### src/rtl/sequential_divider_pkg.sv
// Shared definitions for the sequential divider: default operand width,
// controller state encoding and the iteration-counter width helper.
package sequential_divider_pkg;

    localparam int DIV_N = 4;

    typedef enum logic [1:0] {
        ST_IDLE = 2'd0,
        ST_RUN  = 2'd1,
        ST_DONE = 2'd2
    } div_state_e;

    // Counter must hold the value 2N (number of quotient bits).
    function automatic int cnt_width(input int n);
        return $clog2(2 * n + 1);
    endfunction

endpackage

### src/rtl/sequential_divider_if.sv
// Host-side start/done handshake and operand/result bus of the divider.
interface sequential_divider_if
    import sequential_divider_pkg::*;
#(
    parameter int N = DIV_N
) ();

    logic             start;
    logic [2*N-1:0]   dividend;
    logic [N-1:0]     divisor;
    logic             busy;
    logic             done;
    logic             div_by_zero;
    logic [2*N-1:0]   quotient;
    logic [N-1:0]     remainder;
    logic [1:0]       state_dbg;

    modport master (
        output start, dividend, divisor,
        input  busy, done, div_by_zero, quotient, remainder, state_dbg
    );

    modport slave (
        input  start, dividend, divisor,
        output busy, done, div_by_zero, quotient, remainder, state_dbg
    );

endinterface

### src/rtl/sequential_divider_datapath.sv
// Restoring-division datapath: partial remainder, dividend/quotient shift
// register, latched divisor, trial subtractor and held result registers.
module divider_datapath
    import sequential_divider_pkg::*;
#(
    parameter int N = DIV_N
) (
    input  logic           clk,
    input  logic           reset,
    input  logic           load,        // capture operands, clear remainder
    input  logic           step,        // one shift/trial-subtract iteration
    input  logic           zero_load,   // divide-by-zero result
    input  logic           result_ld,   // final iteration: publish results
    input  logic           keep_rem,    // controller decision: restore (trial was negative)
    input  logic [2*N-1:0] dividend,
    input  logic [N-1:0]   divisor,
    output logic           trial_neg,
    output logic [2*N-1:0] quotient,
    output logic [N-1:0]   remainder,
    output logic           div_by_zero
);

    // The stored remainder is always below the divisor, so N bits suffice;
    // only the shifted value needs the extra bit (it can reach 2D-1).
    logic [N-1:0]   rem_r;
    logic [2*N-1:0] q_r;
    logic [N-1:0]   d_r;
    logic [N:0]     rem_shift_s;
    logic [N:0]     trial_s;
    logic [N-1:0]   rem_next_s;
    logic [2*N-1:0] q_next_s;
    logic [2*N-1:0] quotient_r;
    logic [N-1:0]   remainder_r;
    logic           dbz_r;

    // Shift, trial subtraction and selection of the next remainder/quotient bit.
    always_comb begin
        rem_shift_s = {rem_r, q_r[2*N-1]};
        trial_s     = rem_shift_s - {1'b0, d_r};
        if (keep_rem) begin
            rem_next_s = rem_shift_s[N-1:0];
            q_next_s   = {q_r[2*N-2:0], 1'b0};
        end else begin
            rem_next_s = trial_s[N-1:0];
            q_next_s   = {q_r[2*N-2:0], 1'b1};
        end
    end

    assign trial_neg = trial_s[N];

    // Working registers: operand capture and per-cycle iteration.
    always_ff @(posedge clk) begin
        if (reset) begin
            rem_r <= {N{1'b0}};
            q_r   <= {(2*N){1'b0}};
            d_r   <= {N{1'b0}};
        end else if (load) begin
            rem_r <= {N{1'b0}};
            q_r   <= dividend;
            d_r   <= divisor;
        end else if (step) begin
            rem_r <= rem_next_s;
            q_r   <= q_next_s;
        end else begin
            rem_r <= rem_r;
            q_r   <= q_r;
        end
    end

    // Result registers: written only on DONE entry, held until the next accepted start.
    always_ff @(posedge clk) begin
        if (reset) begin
            quotient_r  <= {(2*N){1'b0}};
            remainder_r <= {N{1'b0}};
            dbz_r       <= 1'b0;
        end else if (zero_load) begin
            quotient_r  <= {(2*N){1'b1}};
            remainder_r <= {N{1'b0}};
            dbz_r       <= 1'b1;
        end else if (result_ld) begin
            quotient_r  <= q_next_s;
            remainder_r <= rem_next_s;
        end else if (load) begin
            dbz_r       <= 1'b0;
        end else begin
            dbz_r       <= dbz_r;
        end
    end

    assign quotient    = quotient_r;
    assign remainder   = remainder_r;
    assign div_by_zero = dbz_r;

endmodule

### src/rtl/sequential_divider.sv
// Sequential restoring divider: 2N-bit dividend / N-bit divisor, one
// quotient bit per clock, with IDLE/RUN/DONE controller and start/done handshake.
module sequential_divider
    import sequential_divider_pkg::*;
#(
    parameter int N = DIV_N
) (
    input  logic               clk,
    input  logic               reset,
    sequential_divider_if.slave bus
);

    localparam int CNT_W = cnt_width(N);

    div_state_e       state_r;
    div_state_e       state_next_s;
    logic [CNT_W-1:0] cnt_r;
    logic [CNT_W-1:0] cnt_next_s;
    logic             busy_r;
    logic             done_r;
    logic             load_s;
    logic             step_s;
    logic             zero_load_s;
    logic             result_ld_s;
    logic             trial_neg_s;

    // Next-state, counter and datapath control decode.
    always_comb begin
        state_next_s = ST_IDLE;
        cnt_next_s   = cnt_r;
        load_s       = 1'b0;
        step_s       = 1'b0;
        zero_load_s  = 1'b0;
        result_ld_s  = 1'b0;
        case (state_r)
            ST_IDLE: begin
                if (bus.start) begin
                    if (bus.divisor != {N{1'b0}}) begin
                        load_s       = 1'b1;
                        cnt_next_s   = CNT_W'(2 * N);
                        state_next_s = ST_RUN;
                    end else begin
                        zero_load_s  = 1'b1;
                        state_next_s = ST_DONE;
                    end
                end else begin
                    state_next_s = ST_IDLE;
                end
            end
            ST_RUN: begin
                step_s     = 1'b1;
                cnt_next_s = cnt_r - CNT_W'(1);
                if (cnt_r == CNT_W'(1)) begin
                    result_ld_s  = 1'b1;
                    state_next_s = ST_DONE;
                end else begin
                    state_next_s = ST_RUN;
                end
            end
            ST_DONE: begin
                state_next_s = ST_IDLE;
            end
            default: begin
                state_next_s = ST_IDLE;
            end
        endcase
    end

    // State, counter and registered busy/done flags.
    always_ff @(posedge clk) begin
        if (reset) begin
            state_r <= ST_IDLE;
            cnt_r   <= {CNT_W{1'b0}};
            busy_r  <= 1'b0;
            done_r  <= 1'b0;
        end else begin
            state_r <= state_next_s;
            cnt_r   <= cnt_next_s;
            busy_r  <= (state_next_s == ST_RUN);
            done_r  <= (state_next_s == ST_DONE);
        end
    end

    divider_datapath #(
        .N (N)
    ) u_datapath (
        .clk         (clk),
        .reset       (reset),
        .load        (load_s),
        .step        (step_s),
        .zero_load   (zero_load_s),
        .result_ld   (result_ld_s),
        .keep_rem    (trial_neg_s),
        .dividend    (bus.dividend),
        .divisor     (bus.divisor),
        .trial_neg   (trial_neg_s),
        .quotient    (bus.quotient),
        .remainder   (bus.remainder),
        .div_by_zero (bus.div_by_zero)
    );

    assign bus.busy      = busy_r;
    assign bus.done      = done_r;
    assign bus.state_dbg = state_r;

endmodule
### src/flat_wrapper.sv
// flat-port wrapper written by rule: the top's interface ports become plain ports
module sequential_divider_flat import sequential_divider_pkg::*;
#(
    parameter int N = DIV_N
)
  (clk, reset, bus_start, bus_dividend, bus_divisor, bus_busy, bus_done, bus_div_by_zero, bus_quotient, bus_remainder, bus_state_dbg);
  sequential_divider_if #(.N(N)) bus_i ();
  input  logic clk;
  input  logic reset;
  input wire logic [$bits(bus_i.start)-1:0] bus_start;
  input wire logic [$bits(bus_i.dividend)-1:0] bus_dividend;
  input wire logic [$bits(bus_i.divisor)-1:0] bus_divisor;
  output wire logic [$bits(bus_i.busy)-1:0] bus_busy;
  output wire logic [$bits(bus_i.done)-1:0] bus_done;
  output wire logic [$bits(bus_i.div_by_zero)-1:0] bus_div_by_zero;
  output wire logic [$bits(bus_i.quotient)-1:0] bus_quotient;
  output wire logic [$bits(bus_i.remainder)-1:0] bus_remainder;
  output wire logic [$bits(bus_i.state_dbg)-1:0] bus_state_dbg;
  assign bus_i.start = bus_start;
  assign bus_i.dividend = bus_dividend;
  assign bus_i.divisor = bus_divisor;
  assign bus_busy = bus_i.busy;
  assign bus_done = bus_i.done;
  assign bus_div_by_zero = bus_i.div_by_zero;
  assign bus_quotient = bus_i.quotient;
  assign bus_remainder = bus_i.remainder;
  assign bus_state_dbg = bus_i.state_dbg;
  sequential_divider #(.N(N)) u_core (.clk(clk), .reset(reset), .bus(bus_i));
endmodule
### config.mk
export PLATFORM = asap7
export DESIGN_NAME = sequential_divider_flat
export DESIGN_NICKNAME = d
export VERILOG_FILES = /design/src/rtl/sequential_divider_pkg.sv /design/src/rtl/sequential_divider_if.sv /design/src/rtl/sequential_divider_datapath.sv /design/src/rtl/sequential_divider.sv /design/src/flat_wrapper.sv
export SDC_FILE = /design/constraint.sdc
export NUM_CORES = 1
export LEC_CHECK = 0
export BUFFER_PORTS_ARGS = -buffer_cell BUFx4_ASAP7_75t_R
export CORE_MARGIN = 1.2
export CORE_UTILIZATION = 40
export CORNER = BC
export CTS_BUF_LIST = BUFx4_ASAP7_75t_R BUFx8_ASAP7_75t_R BUFx16f_ASAP7_75t_R
export DETAILED_ROUTE_END_ITERATION = 16
export MAX_ROUTING_LAYER = M5
export PLACE_DENSITY_LB_ADDON = 0.12
export SLEW_MARGIN = 20
export SYNTH_ARGS = -nofsm -noshare
export SYNTH_HDL_FRONTEND = slang
export SYNTH_HIERARCHICAL = 1
export SYNTH_MINIMUM_KEEP_SIZE = 0
export SYNTH_SLANG_ARGS = --single-unit
### constraint.sdc
# times in ps, capacitances in fF
create_clock -name clk -period 280 [get_ports clk]
set_clock_uncertainty 15 [all_clocks]
set_input_delay 14 -clock clk [delete_from_list [all_inputs] [get_ports clk]]
set_output_delay 14 -clock clk [all_outputs]
set_load 0.5 [all_outputs]
==> impl_metrics.env, run 1 <==
export IMPL_drive_gt1_frac=0.503
export IMPL_die_w_um=10.8
export IMPL_core_um2=67.4
export IMPL_finalNetCount=303
export IMPL_synth_commonest_cells="DFFHQNx1 (35), INVx1 (34), NAND2x1 (28)"
export IMPL_die_area_um2=116
export IMPL_grt_pass1_vias=1927
export IMPL_place_hpwl_um=369
export IMPL_netlist_area_um2=28.1
export IMPL_clock_fmax_mhz=3800
export IMPL_fill_cells=386
export IMPL_rsz0062_at_grt="no"
export IMPL_grt_overflow=0
export IMPL_startpoint_type="flip-flop"
export IMPL_cts_resized_gates=0
export IMPL_p_total_uw=497
export IMPL_synth_area_top_cells="DFFHQNx1 (36%), NAND2x1 (8.7%), OA21x2 (8.0%), OA211x2 (7.9%), INVx1 (5.3%)"
export IMPL_timing_rr_end="u_core/u_datapath/rem_r[2]"
export IMPL_cp_max_fo=9
export IMPL_min_period_ps=263
export IMPL_final_max_slew_viol_count=0
export IMPL_ant_nets=0
export IMPL_worstHoldStart="bus_divisor[2]"
export IMPL_area_growth_synth_to_final_pct=24.1
export IMPL_drt_total_wl_um=511
export IMPL_h_tree_depth=2
export IMPL_async_reset_ff_frac=0
export IMPL_antenna_cells=0
export IMPL_avgViaCountPerCell=5.86
export IMPL_synth_top_cell_by_area="DFFHQNx1"
export IMPL_syn_avg_cell_area_um2=0.121
export IMPL_grt_pass1_wl_um=866
export IMPL_holdPathStages=4
export IMPL_grt_usage=0.0761
export IMPL_synth_fp_nets=248
export IMPL_hold_class="input port to flip-flop"
export IMPL_whs_endpoint="u_core/u_datapath/d_r[2]"
export IMPL_path_clk_slew_ps=16
export IMPL_cts_made_buffers=5
export IMPL_seqCellArea_um2=10.2
export IMPL_cts_buffer_depth=2
export IMPL_synthCells=232
export IMPL_yosysMostFrequentCell="DFFHQNx1"
export IMPL_crit_type="flip-flop to flip-flop"
export IMPL_ir_drop_uv=3430
export IMPL_cts_root_buf="BUFx4"
export IMPL_drtIter0Drc=33
export IMPL_rows=30
export IMPL_die_h_um=10.8
export IMPL_setup_violations=0
export IMPL_timing_rr_start="u_core/u_datapath/q_r[7]"
export IMPL_synth_seq_cells=35
export IMPL_outcome="completed"
export IMPL_synth_top_cell_area_share=0.364
export IMPL_worstRegToRegCells=10
export IMPL_finalCritPeriodShare=0.939
export IMPL_cts_sinks=35
export IMPL_multi_input_area_um2=14.7
export IMPL_tns_ps=0
export IMPL_io_pins=32
export IMPL_hold_slack_ps=6.87
export IMPL_globalplace_congestion=0.572
export IMPL_hold_violations=0
export IMPL_cp_end_kind="flip-flop"
export IMPL_grt_max_degree=22
export IMPL_worst_slew_pin_slew_ps=104
export IMPL_place_port_buffers=31
export IMPL_ys_types=33
export IMPL_drc_errors=0
export IMPL_power_density_mw_per_mm2=14300
export IMPL_worstPathRequired_ps=304
export IMPL_relSlewSlack=0.674
export IMPL_power_leakage_uw=0.0236
export IMPL_cap_violations=0
export IMPL_ys_warn_count=34
export IMPL_cts_tree="built"
export IMPL_yosysSeqAreaShare=0.364
export IMPL_vias=2041
export IMPL_initial_core_util=0.416
export IMPL_ff2ff_setup_slack_ps=17
export IMPL_drt_first_pass_iters=4
export IMPL_wl_per_cell_um=1.47
export IMPL_insertion_delay_ps=41
export IMPL_critical_path_arrival_ps=287
export IMPL_ys_flop_type="DFFHQNx1"
-- area by class of cell --
cell class | instances | share of cell area
clock buffer | 7 | 0.0205
clock inverter | 1 | 0.00168
inverter | 39 | 0.0528
multi-input combinational | 143 | 0.422
sequential | 35 | 0.293
tap | 60 | 0.0503
timing repair buffer | 63 | 0.160
-- cells in the final DEF (no fill, tap or decap) --
cell | synthesis | routed
NOR2x1 | 6 | 6
FAx1 | 1 | 1
OR4x2 | 1 | 1
OA211x2 | 19 | 19
AO21x1 | 13 | 13
NAND2x1 | 28 | 28
BUFx3 | 1 | 5
NAND3x1 | 1 | 1
AND4x1 | 1 | 1
AND3x2 | 1 | 1
OR4x1 | 4 | 4
BUFx4 | 0 | 38
OA21x2 | 22 | 22
AO22x1 | 1 | 1
AND4x2 | 2 | 2
OA222x2 | 1 | 1
AND2x2 | 13 | 13
INVx4 | 1 | 1
AOI211x1 | 1 | 1
AOI21x1 | 1 | 1
BUFx2 | 11 | 27
XNOR2x2 | 3 | 3
NAND2x2 | 2 | 2
AND2x4 | 1 | 1
OAI21x1 | 2 | 2
MAJx2 | 2 | 2
DFFHQNx1 | 35 | 35
INVx2 | 2 | 3
INVx3 | 2 | 2
XOR2x2 | 2 | 2
INVx1 | 34 | 34
AND3x1 | 11 | 11
OR3x1 | 4 | 4
-- per-layer routing --
metal,GRT usage,routed length (um),vias up
M7,-,0,-
M6,-,0,0
M5,0.0178,14,0
M4,0.0207,29,20
M3,0.108,231,65
M2,0.139,235,1088
M1,-,-,868
-- logic make-up (layout without fill, tap and decap cells) --
group,count (synthesis),after routing,synth area share
AND/OR/NAND/NOR,75,75,0.249
AO/OA/AOI/OAI,60,60,0.229
buffers and inverters,54,110,0.113
flip-flops,35,35,0.364
XOR/XNOR,5,5,0.0286
adder cells (fa/ha/maj),3,3,0.0166
-- through the flow --
step                 util  worst slack (ps)  cell area (um^2)  cells
global placement    0.476              17.3              32.1    313
detailed placement  0.476              13.5              32.1    313
floorplan               -              11.6              28.1    232
global route        0.517              8.03              34.8    348
CTS                 0.517              17.5              34.8    348
finish              0.517              17.0              34.8    348
-- power breakdown --
part / switching, uW / internal (uW)
Clock: 64.0 / 60.7
Combinational: 66.3 / 82.4
Sequential: 14.0 / 210
Total: 144 / 353
-- what timing repair did --
| action | in CTS | in global routing |
|---|---|---|
| setup buffers | 0 | 0 |
| hold buffers | 27 | 0 |
| hold endpoints to repair | 18 | 0 |
-- worst max-delay path, cell delays in order, from the launching register on --
cell	delay, ps
DFFHQNx1	35
INVx1	16
NOR2x1	15
FAx1	25
MAJx2	23
MAJx2	17
XNOR2x2	35
INVx1	15
AND2x2	17
XNOR2x2	25
OA211x2	22
-- sequential cells by signal, summed over array words and instances, names as in the netlist --
signal                         cells
u_core/u_datapath/q_r              8
u_core/u_datapath/remainder        4
u_core/bus.done                    1
u_core/u_datapath/d_r              4
u_core/u_datapath/div_by_zero      1
u_core/bus.busy                    1
u_core/cnt_r                       4
u_core/u_datapath/rem_r            4
u_core/u_datapath/quotient         8
-- worst max path at each step --
stage | from | endpoint | slack [ps] | cells after the start
2_1_floorplan | u_core/u_datapath/q_r[7] | u_core/u_datapath/remainder[2] | 12 | 11
3_3_place_gp | u_core/u_datapath/q_r[7] | u_core/u_datapath/remainder[2] | 17 | 10
3_5_place_dp | u_core/u_datapath/q_r[7] | u_core/u_datapath/remainder[2] | 14 | 10
4_1_cts | u_core/u_datapath/q_r[7] | u_core/u_datapath/rem_r[2] | 18 | 10
5_1_grt | u_core/u_datapath/q_r[7] | u_core/u_datapath/rem_r[2] | 8 | 10
6_report | u_core/u_datapath/q_r[7] | u_core/u_datapath/rem_r[2] | 17 | 10
No activity file was read; power rests on OpenSTA's default activity.
==> run 2, diff against run 1 <==
Clock period 280 ps to 276 ps, I/O delays scaled along.
==> run 2 against run 1 <==
Clock power hardly changed. Critical path depth is 1 lower. Non-clock buffer count is 2 higher. Fmax is 1.1% higher.
==> impl_metrics.env, run 2 (synthesis gave the netlist of run 1 again) <==
export IMPL_relSlewSlack=0.677
export IMPL_rows=30
export IMPL_vias=2055
export IMPL_ff2ff_setup_slack_ps=16
export IMPL_cts_sinks=35
export IMPL_cts_setup_buffers=0
export IMPL_grt_max_degree=22
export IMPL_power_density_mw_per_mm2=14400
export IMPL_outcome="completed"
export IMPL_die_w_um=10.8
export IMPL_cp_max_fo=9
export IMPL_die_area_um2=116
export IMPL_cpPeakStageDelay_ps=47
export IMPL_globalplace_congestion=0.570
export IMPL_worstHoldStart="bus_divisor[0]"
export IMPL_combPwrFrac=0.306
export IMPL_initial_core_util=0.416
export IMPL_place_port_buffers=31
export IMPL_crit_chain="INVx1 -> FAx1 -> MAJx2 -> MAJx2 -> XNOR2x2 -> INVx1 -> AND2x2 -> XNOR2x2 -> OA211x2"
export IMPL_p_clk_frac=0.246
export IMPL_cts_resized_gates=0
export IMPL_io_pins=32
export IMPL_final_util=0.519
export IMPL_wl_m3_um=233
export IMPL_critical_path_arrival_ps=285
export IMPL_grt_usage=0.0758
export IMPL_holdPathStages=4
export IMPL_place_area_um2=32.3
export IMPL_whs_endpoint="u_core/u_datapath/d_r[0]"
export IMPL_wl_m2_um=226
export IMPL_wl_per_cell_um=1.47
export IMPL_cap_violations=0
export IMPL_die_h_um=10.8
export IMPL_tns_ps=0
export IMPL_drive_gt1_frac=0.507
export IMPL_cts_tree="built"
export IMPL_crit_slowest_cell="DFFHQNx1"
export IMPL_internal_power_uw=347
export IMPL_most_common_layout_cells="BUFx4 (36), DFFHQNx1 (35), INVx1 (34)"
export IMPL_drt_total_wl_um=515
export IMPL_pwr_share_seq=0.448
export IMPL_hold_slack_ps=6.03
export IMPL_wl_m4_um=39
export IMPL_finalNetCount=305
export IMPL_grt_overflow=0
export IMPL_fill_cells=375
export IMPL_power_leakage_uw=0.0238
export IMPL_ir_drop_uv=3610
export IMPL_grt_pass1_vias=2036
export IMPL_timing_rr_end="u_core/u_datapath/rem_r[2]"
export IMPL_grt_pass1_wl_um=869
export IMPL_drtIter0Drc=27
export IMPL_core_um2=67.4
export IMPL_antenna_cells=0
export IMPL_worstRegToRegCells=9
export IMPL_path_clk_slew_ps=17
export IMPL_min_period_ps=260
export IMPL_drc_errors=0
export IMPL_worstPathRequired_ps=301
export IMPL_h_tree_depth=2
export IMPL_clock_fmax_mhz=3850
export IMPL_cts_buffer_depth=2
export IMPL_cts_root_buf="BUFx4"
export IMPL_insertion_delay_ps=41
export IMPL_cts_made_buffers=5
export IMPL_area_growth_synth_to_final_pct=24.6
export IMPL_place_hpwl_um=374
export IMPL_final_common_cell="BUFx4"
export IMPL_crit_type="flip-flop to flip-flop"
export IMPL_avgViaCountPerCell=5.87
export IMPL_timing_rr_start="u_core/u_datapath/d_r[1]"
export IMPL_fin_area_um2=35.0
export IMPL_worst_slew_pin_slew_ps=103
export IMPL_rsz0062_at_grt="no"
export IMPL_cp_end_kind="flip-flop"
export IMPL_drt_first_pass_iters=3
export IMPL_finalCritPeriodShare=0.942
export IMPL_power_switching_uw=156
export IMPL_setup_violations=0
export IMPL_hold_violations=0
export IMPL_final_max_slew_viol_count=0
export IMPL_swShare=0.310
export IMPL_startpoint_type="flip-flop"
export IMPL_ant_nets=0
export IMPL_hold_class="input port to flip-flop"
run 2: cell count changes in the layout (fill, tap and decap cells not counted), sizes merged:
cell,previous run,this run
INV,40,42
run 2: worst max path at each step:
| stage | from | end | slack, ps | cells after the start |
|---|---|---|---|---|
| CTS | u_core/u_datapath/d_r[1] | u_core/u_datapath/rem_r[2] | 17 | 9 |
| detailed placement | u_core/u_datapath/d_r[1] | u_core/u_datapath/rem_r[2] | 12 | 9 |
| finish | u_core/u_datapath/d_r[1] | u_core/u_datapath/rem_r[2] | 16 | 9 |
| global placement | u_core/u_datapath/d_r[1] | u_core/u_datapath/remainder[2] | 18 | 9 |
| global route | u_core/u_datapath/d_r[1] | u_core/u_datapath/remainder[2] | 8 | 9 |
| floorplan | u_core/u_datapath/q_r[7] | u_core/u_datapath/remainder[2] | 8 | 11 |
run 2: power by group through the flow:
| stage | Sequential, uW | Combinational, uW | Clock, uW |
|---|---|---|---|
| finish | 225 | 154 | 123 |
| global route | 226 | 161 | 130 |
| CTS | 225 | 154 | 125 |
| detailed placement | 232 | 145 | 0 |
| global placement | 232 | 145 | 0 |
| floorplan | 231 | 126 | 0 |
run 2: worst max-delay path, delay by kind of cell, from the launching register on:
| kind | cells | cell delay (ps) |
|---|---|---|
| compound gates | 1 | 22 |
| xor+xnor | 2 | 60 |
| fa+ha+maj | 3 | 68 |
| buf+inv | 2 | 29 |
| flops | 1 | 47 |
| simple gates | 1 | 16 |
run 2: final cells by class:
cell class	count	area, um^2	share of cell area
multi-input combinational	143	14.7	0.420
sequential	35	10.2	0.292
timing repair buffer	65	5.74	0.164
inverter	39	1.84	0.0525
tap	60	1.75	0.0500
clock buffer	5	0.510	0.0146
clock inverter	3	0.233	0.00667
run 2: repair_timing:
item	CTS	global route
endpoints found under the setup margin	0	0
hold endpoints to repair	18	0
hold buffers	27	0
run 2: metal layers:
| layer | global-route usage | part of all wire |
|---|---|---|
| M5 | 0.0174 | 0.029 |
| M3 | 0.112 | 0.45 |
| M6 | - | 0 |
| M4 | 0.0203 | 0.076 |
| M2 | 0.134 | 0.44 |
| M7 | - | 0 |
run 2: per-stage QoR:
step	std cells	total power, uW	worst slack (ps)
after global routing	350	518	7.75
final	350	502	16.0
after global placement	315	377	17.7
after floorplan	232	357	7.64
after detailed placement	315	378	12.4
after CTS	350	504	17.1
==> run 3, diff against run 2 <==
Settings changed: CTS_BUF_LIST BUFx4_ASAP7_75t_R BUFx8_ASAP7_75t_R BUFx16f_ASAP7_75t_R to BUFx8_ASAP7_75t_R, TNS_END_PERCENT from default to 20.
==> run 3 against run 2 <==
Clock power is 33% higher. Fmax is 0.32% higher. First-iteration DRC count is 120% higher. Worst hold slack worse by 5.4 ps. Sequential power hardly changed. Largest cell class unchanged. Highest routed layer unchanged.
==> impl_metrics.env, run 3 (synthesis gave the netlist of run 1 again) <==
export IMPL_outcome="completed"
export IMPL_die_area_um2=116
export IMPL_finalNetCount=295
export IMPL_tns_ps=0
export IMPL_final_util=0.514
export IMPL_hold_violations=0
export IMPL_relSlewSlack=0.678
export IMPL_place_hpwl_um=374
export IMPL_vias=2042
export IMPL_m2_usage=0.132
export IMPL_startpoint_type="flip-flop"
export IMPL_power_density_mw_per_mm2=15600
export IMPL_place_port_buffers=31
export IMPL_seqCellArea_um2=10.2
export IMPL_hold_class="input port to flip-flop"
export IMPL_cp_end_kind="flip-flop"
export IMPL_cts_made_buffers=5
export IMPL_holdPathStages=3
export IMPL_ant_nets=0
export IMPL_grt_max_degree=22
export IMPL_initial_core_util=0.416
export IMPL_cts_sinks=35
export IMPL_crit_type="flip-flop to flip-flop"
export IMPL_cts_tree="built"
export IMPL_rsz0062_at_grt="no"
export IMPL_ir_drop_uv=4310
export IMPL_drt_first_pass_iters=2
export IMPL_wl_m4_um=36
export IMPL_cp_max_fo=9
export IMPL_cts_buffer_depth=2
export IMPL_multi_input_area_um2=14.7
export IMPL_worst_slew_pin_slew_ps=103
export IMPL_die_w_um=10.8
export IMPL_drt_total_wl_um=511
export IMPL_cap_violations=0
export IMPL_fill_cells=366
export IMPL_area_growth_synth_to_final_pct=23.3
export IMPL_finalCritPeriodShare=0.939
export IMPL_critical_path_arrival_ps=278
export IMPL_grt_pass1_wl_um=852
export IMPL_crit_chain="INVx1 -> FAx1 -> MAJx2 -> MAJx2 -> XNOR2x2 -> INVx1 -> AND2x2 -> XNOR2x2 -> OA211x2"
export IMPL_cts_root_buf="BUFx8"
export IMPL_final_max_slew_viol_count=0
export IMPL_final_common_cell="DFFHQNx1"
export IMPL_finalWorstSetupSlack_ps=16.8
export IMPL_antenna_cells=0
export IMPL_path_clk_slew_ps=12
export IMPL_die_h_um=10.8
export IMPL_cpPeakStageDelay_ps=46
export IMPL_wl_m2_um=227
export IMPL_wl_m3_um=232
export IMPL_avgViaCountPerCell=6.01
export IMPL_io_pins=32
export IMPL_grt_busiest_layer="M2"
export IMPL_min_period_ps=259
export IMPL_grt_pass1_vias=1962
export IMPL_setup_violations=0
export IMPL_crit_slowest_cell="DFFHQNx1"
export IMPL_worstPathRequired_ps=295
export IMPL_wl_per_cell_um=1.50
export IMPL_dp_slack_ps=12.4
export IMPL_ff2ff_setup_slack_ps=17
export IMPL_globalplace_congestion=0.570
export IMPL_most_common_layout_cells="DFFHQNx1 (35), INVx1 (34), BUFx4 (31)"
export IMPL_hold_slack_ps=0.601
export IMPL_clock_fmax_mhz=3860
export IMPL_worstRegToRegCells=9
export IMPL_core_um2=67.4
export IMPL_drive_gt1_frac=0.489
export IMPL_power_leakage_uw=0.0237
export IMPL_h_tree_depth=2
export IMPL_insertion_delay_ps=36
export IMPL_drc_errors=0
export IMPL_use_m3=0.109
export IMPL_drtIter0Drc=60
export IMPL_m4_usage=0.0203
export IMPL_grt_overflow=0
export IMPL_grt_usage=0.0747
export IMPL_rows=30
==> run 3: cell count changes in the layout (fill, tap and decap cells not counted) <==
cell,change
BUFx2,-10
BUFx4,-5
BUFx8,+5
==> run 3: area by class of cell <==
cell class,count,area share
Clock inverter,3,0.00674
Tap cell,60,0.0506
Inverter,39,0.0531
Sequential cell,35,0.295
Clock buffer,5,0.0253
Timing Repair Buffer,55,0.145
Multi-Input combinational cell,143,0.424
==> run 3: worst paths after layout <==
| path | from | endpoint |
|---|---|---|
| hold reg to reg | u_core/cnt_r[1] | u_core/cnt_r[1] |
| setup / recovery | u_core/u_datapath/d_r[1] | u_core/u_datapath/remainder[2] |
| hold / removal | bus_divisor[2] | u_core/u_datapath/d_r[2] |
| setup reg to reg | u_core/u_datapath/d_r[1] | u_core/u_datapath/remainder[2] |
==> run 3: critical path, delay by kind of cell, from the launching register on <==
family | cells | cell delay (ps)
simple gates | 1 | 16
compound gates | 1 | 22
flops | 1 | 46
fa+ha+maj | 3 | 68
xor+xnor | 2 | 60
buf+inv | 2 | 29
==> run 3: per-layer routing <==
| metal | vias to the layer above | part of all wire |
|---|---|---|
| M1 | 852 | - |
| M2 | 1087 | 0.44 |
| M3 | 86 | 0.45 |
| M4 | 17 | 0.070 |
| M5 | 0 | 0.027 |
| M6 | 0 | 0 |
| M7 | - | 0 |
==> run 3: power by group <==
part           leakage (uW)  total (uW)  switching (uW)  internal (uW)
clock              0.000924         164            76.6           87.9
sequential          0.00570         226            13.0            213
combinational        0.0171         150            68.0           82.4
==> run 3: stage by stage <==
stage               power (uW)  cell area [um^2]  cells
CTS                        544              34.5    339
floorplan                  357              28.1    232
finish                     541              34.6    340
global placement           377              32.3    315
detailed placement         378              32.3    315
global route               558              34.6    340
==> run 3: repair_timing <==
action                                 in CTS  in global routing
hold buffers                               16                  1
gates resized for setup                     0                  0
endpoints found under the hold margin      18                  1
setup buffers                               0                  0
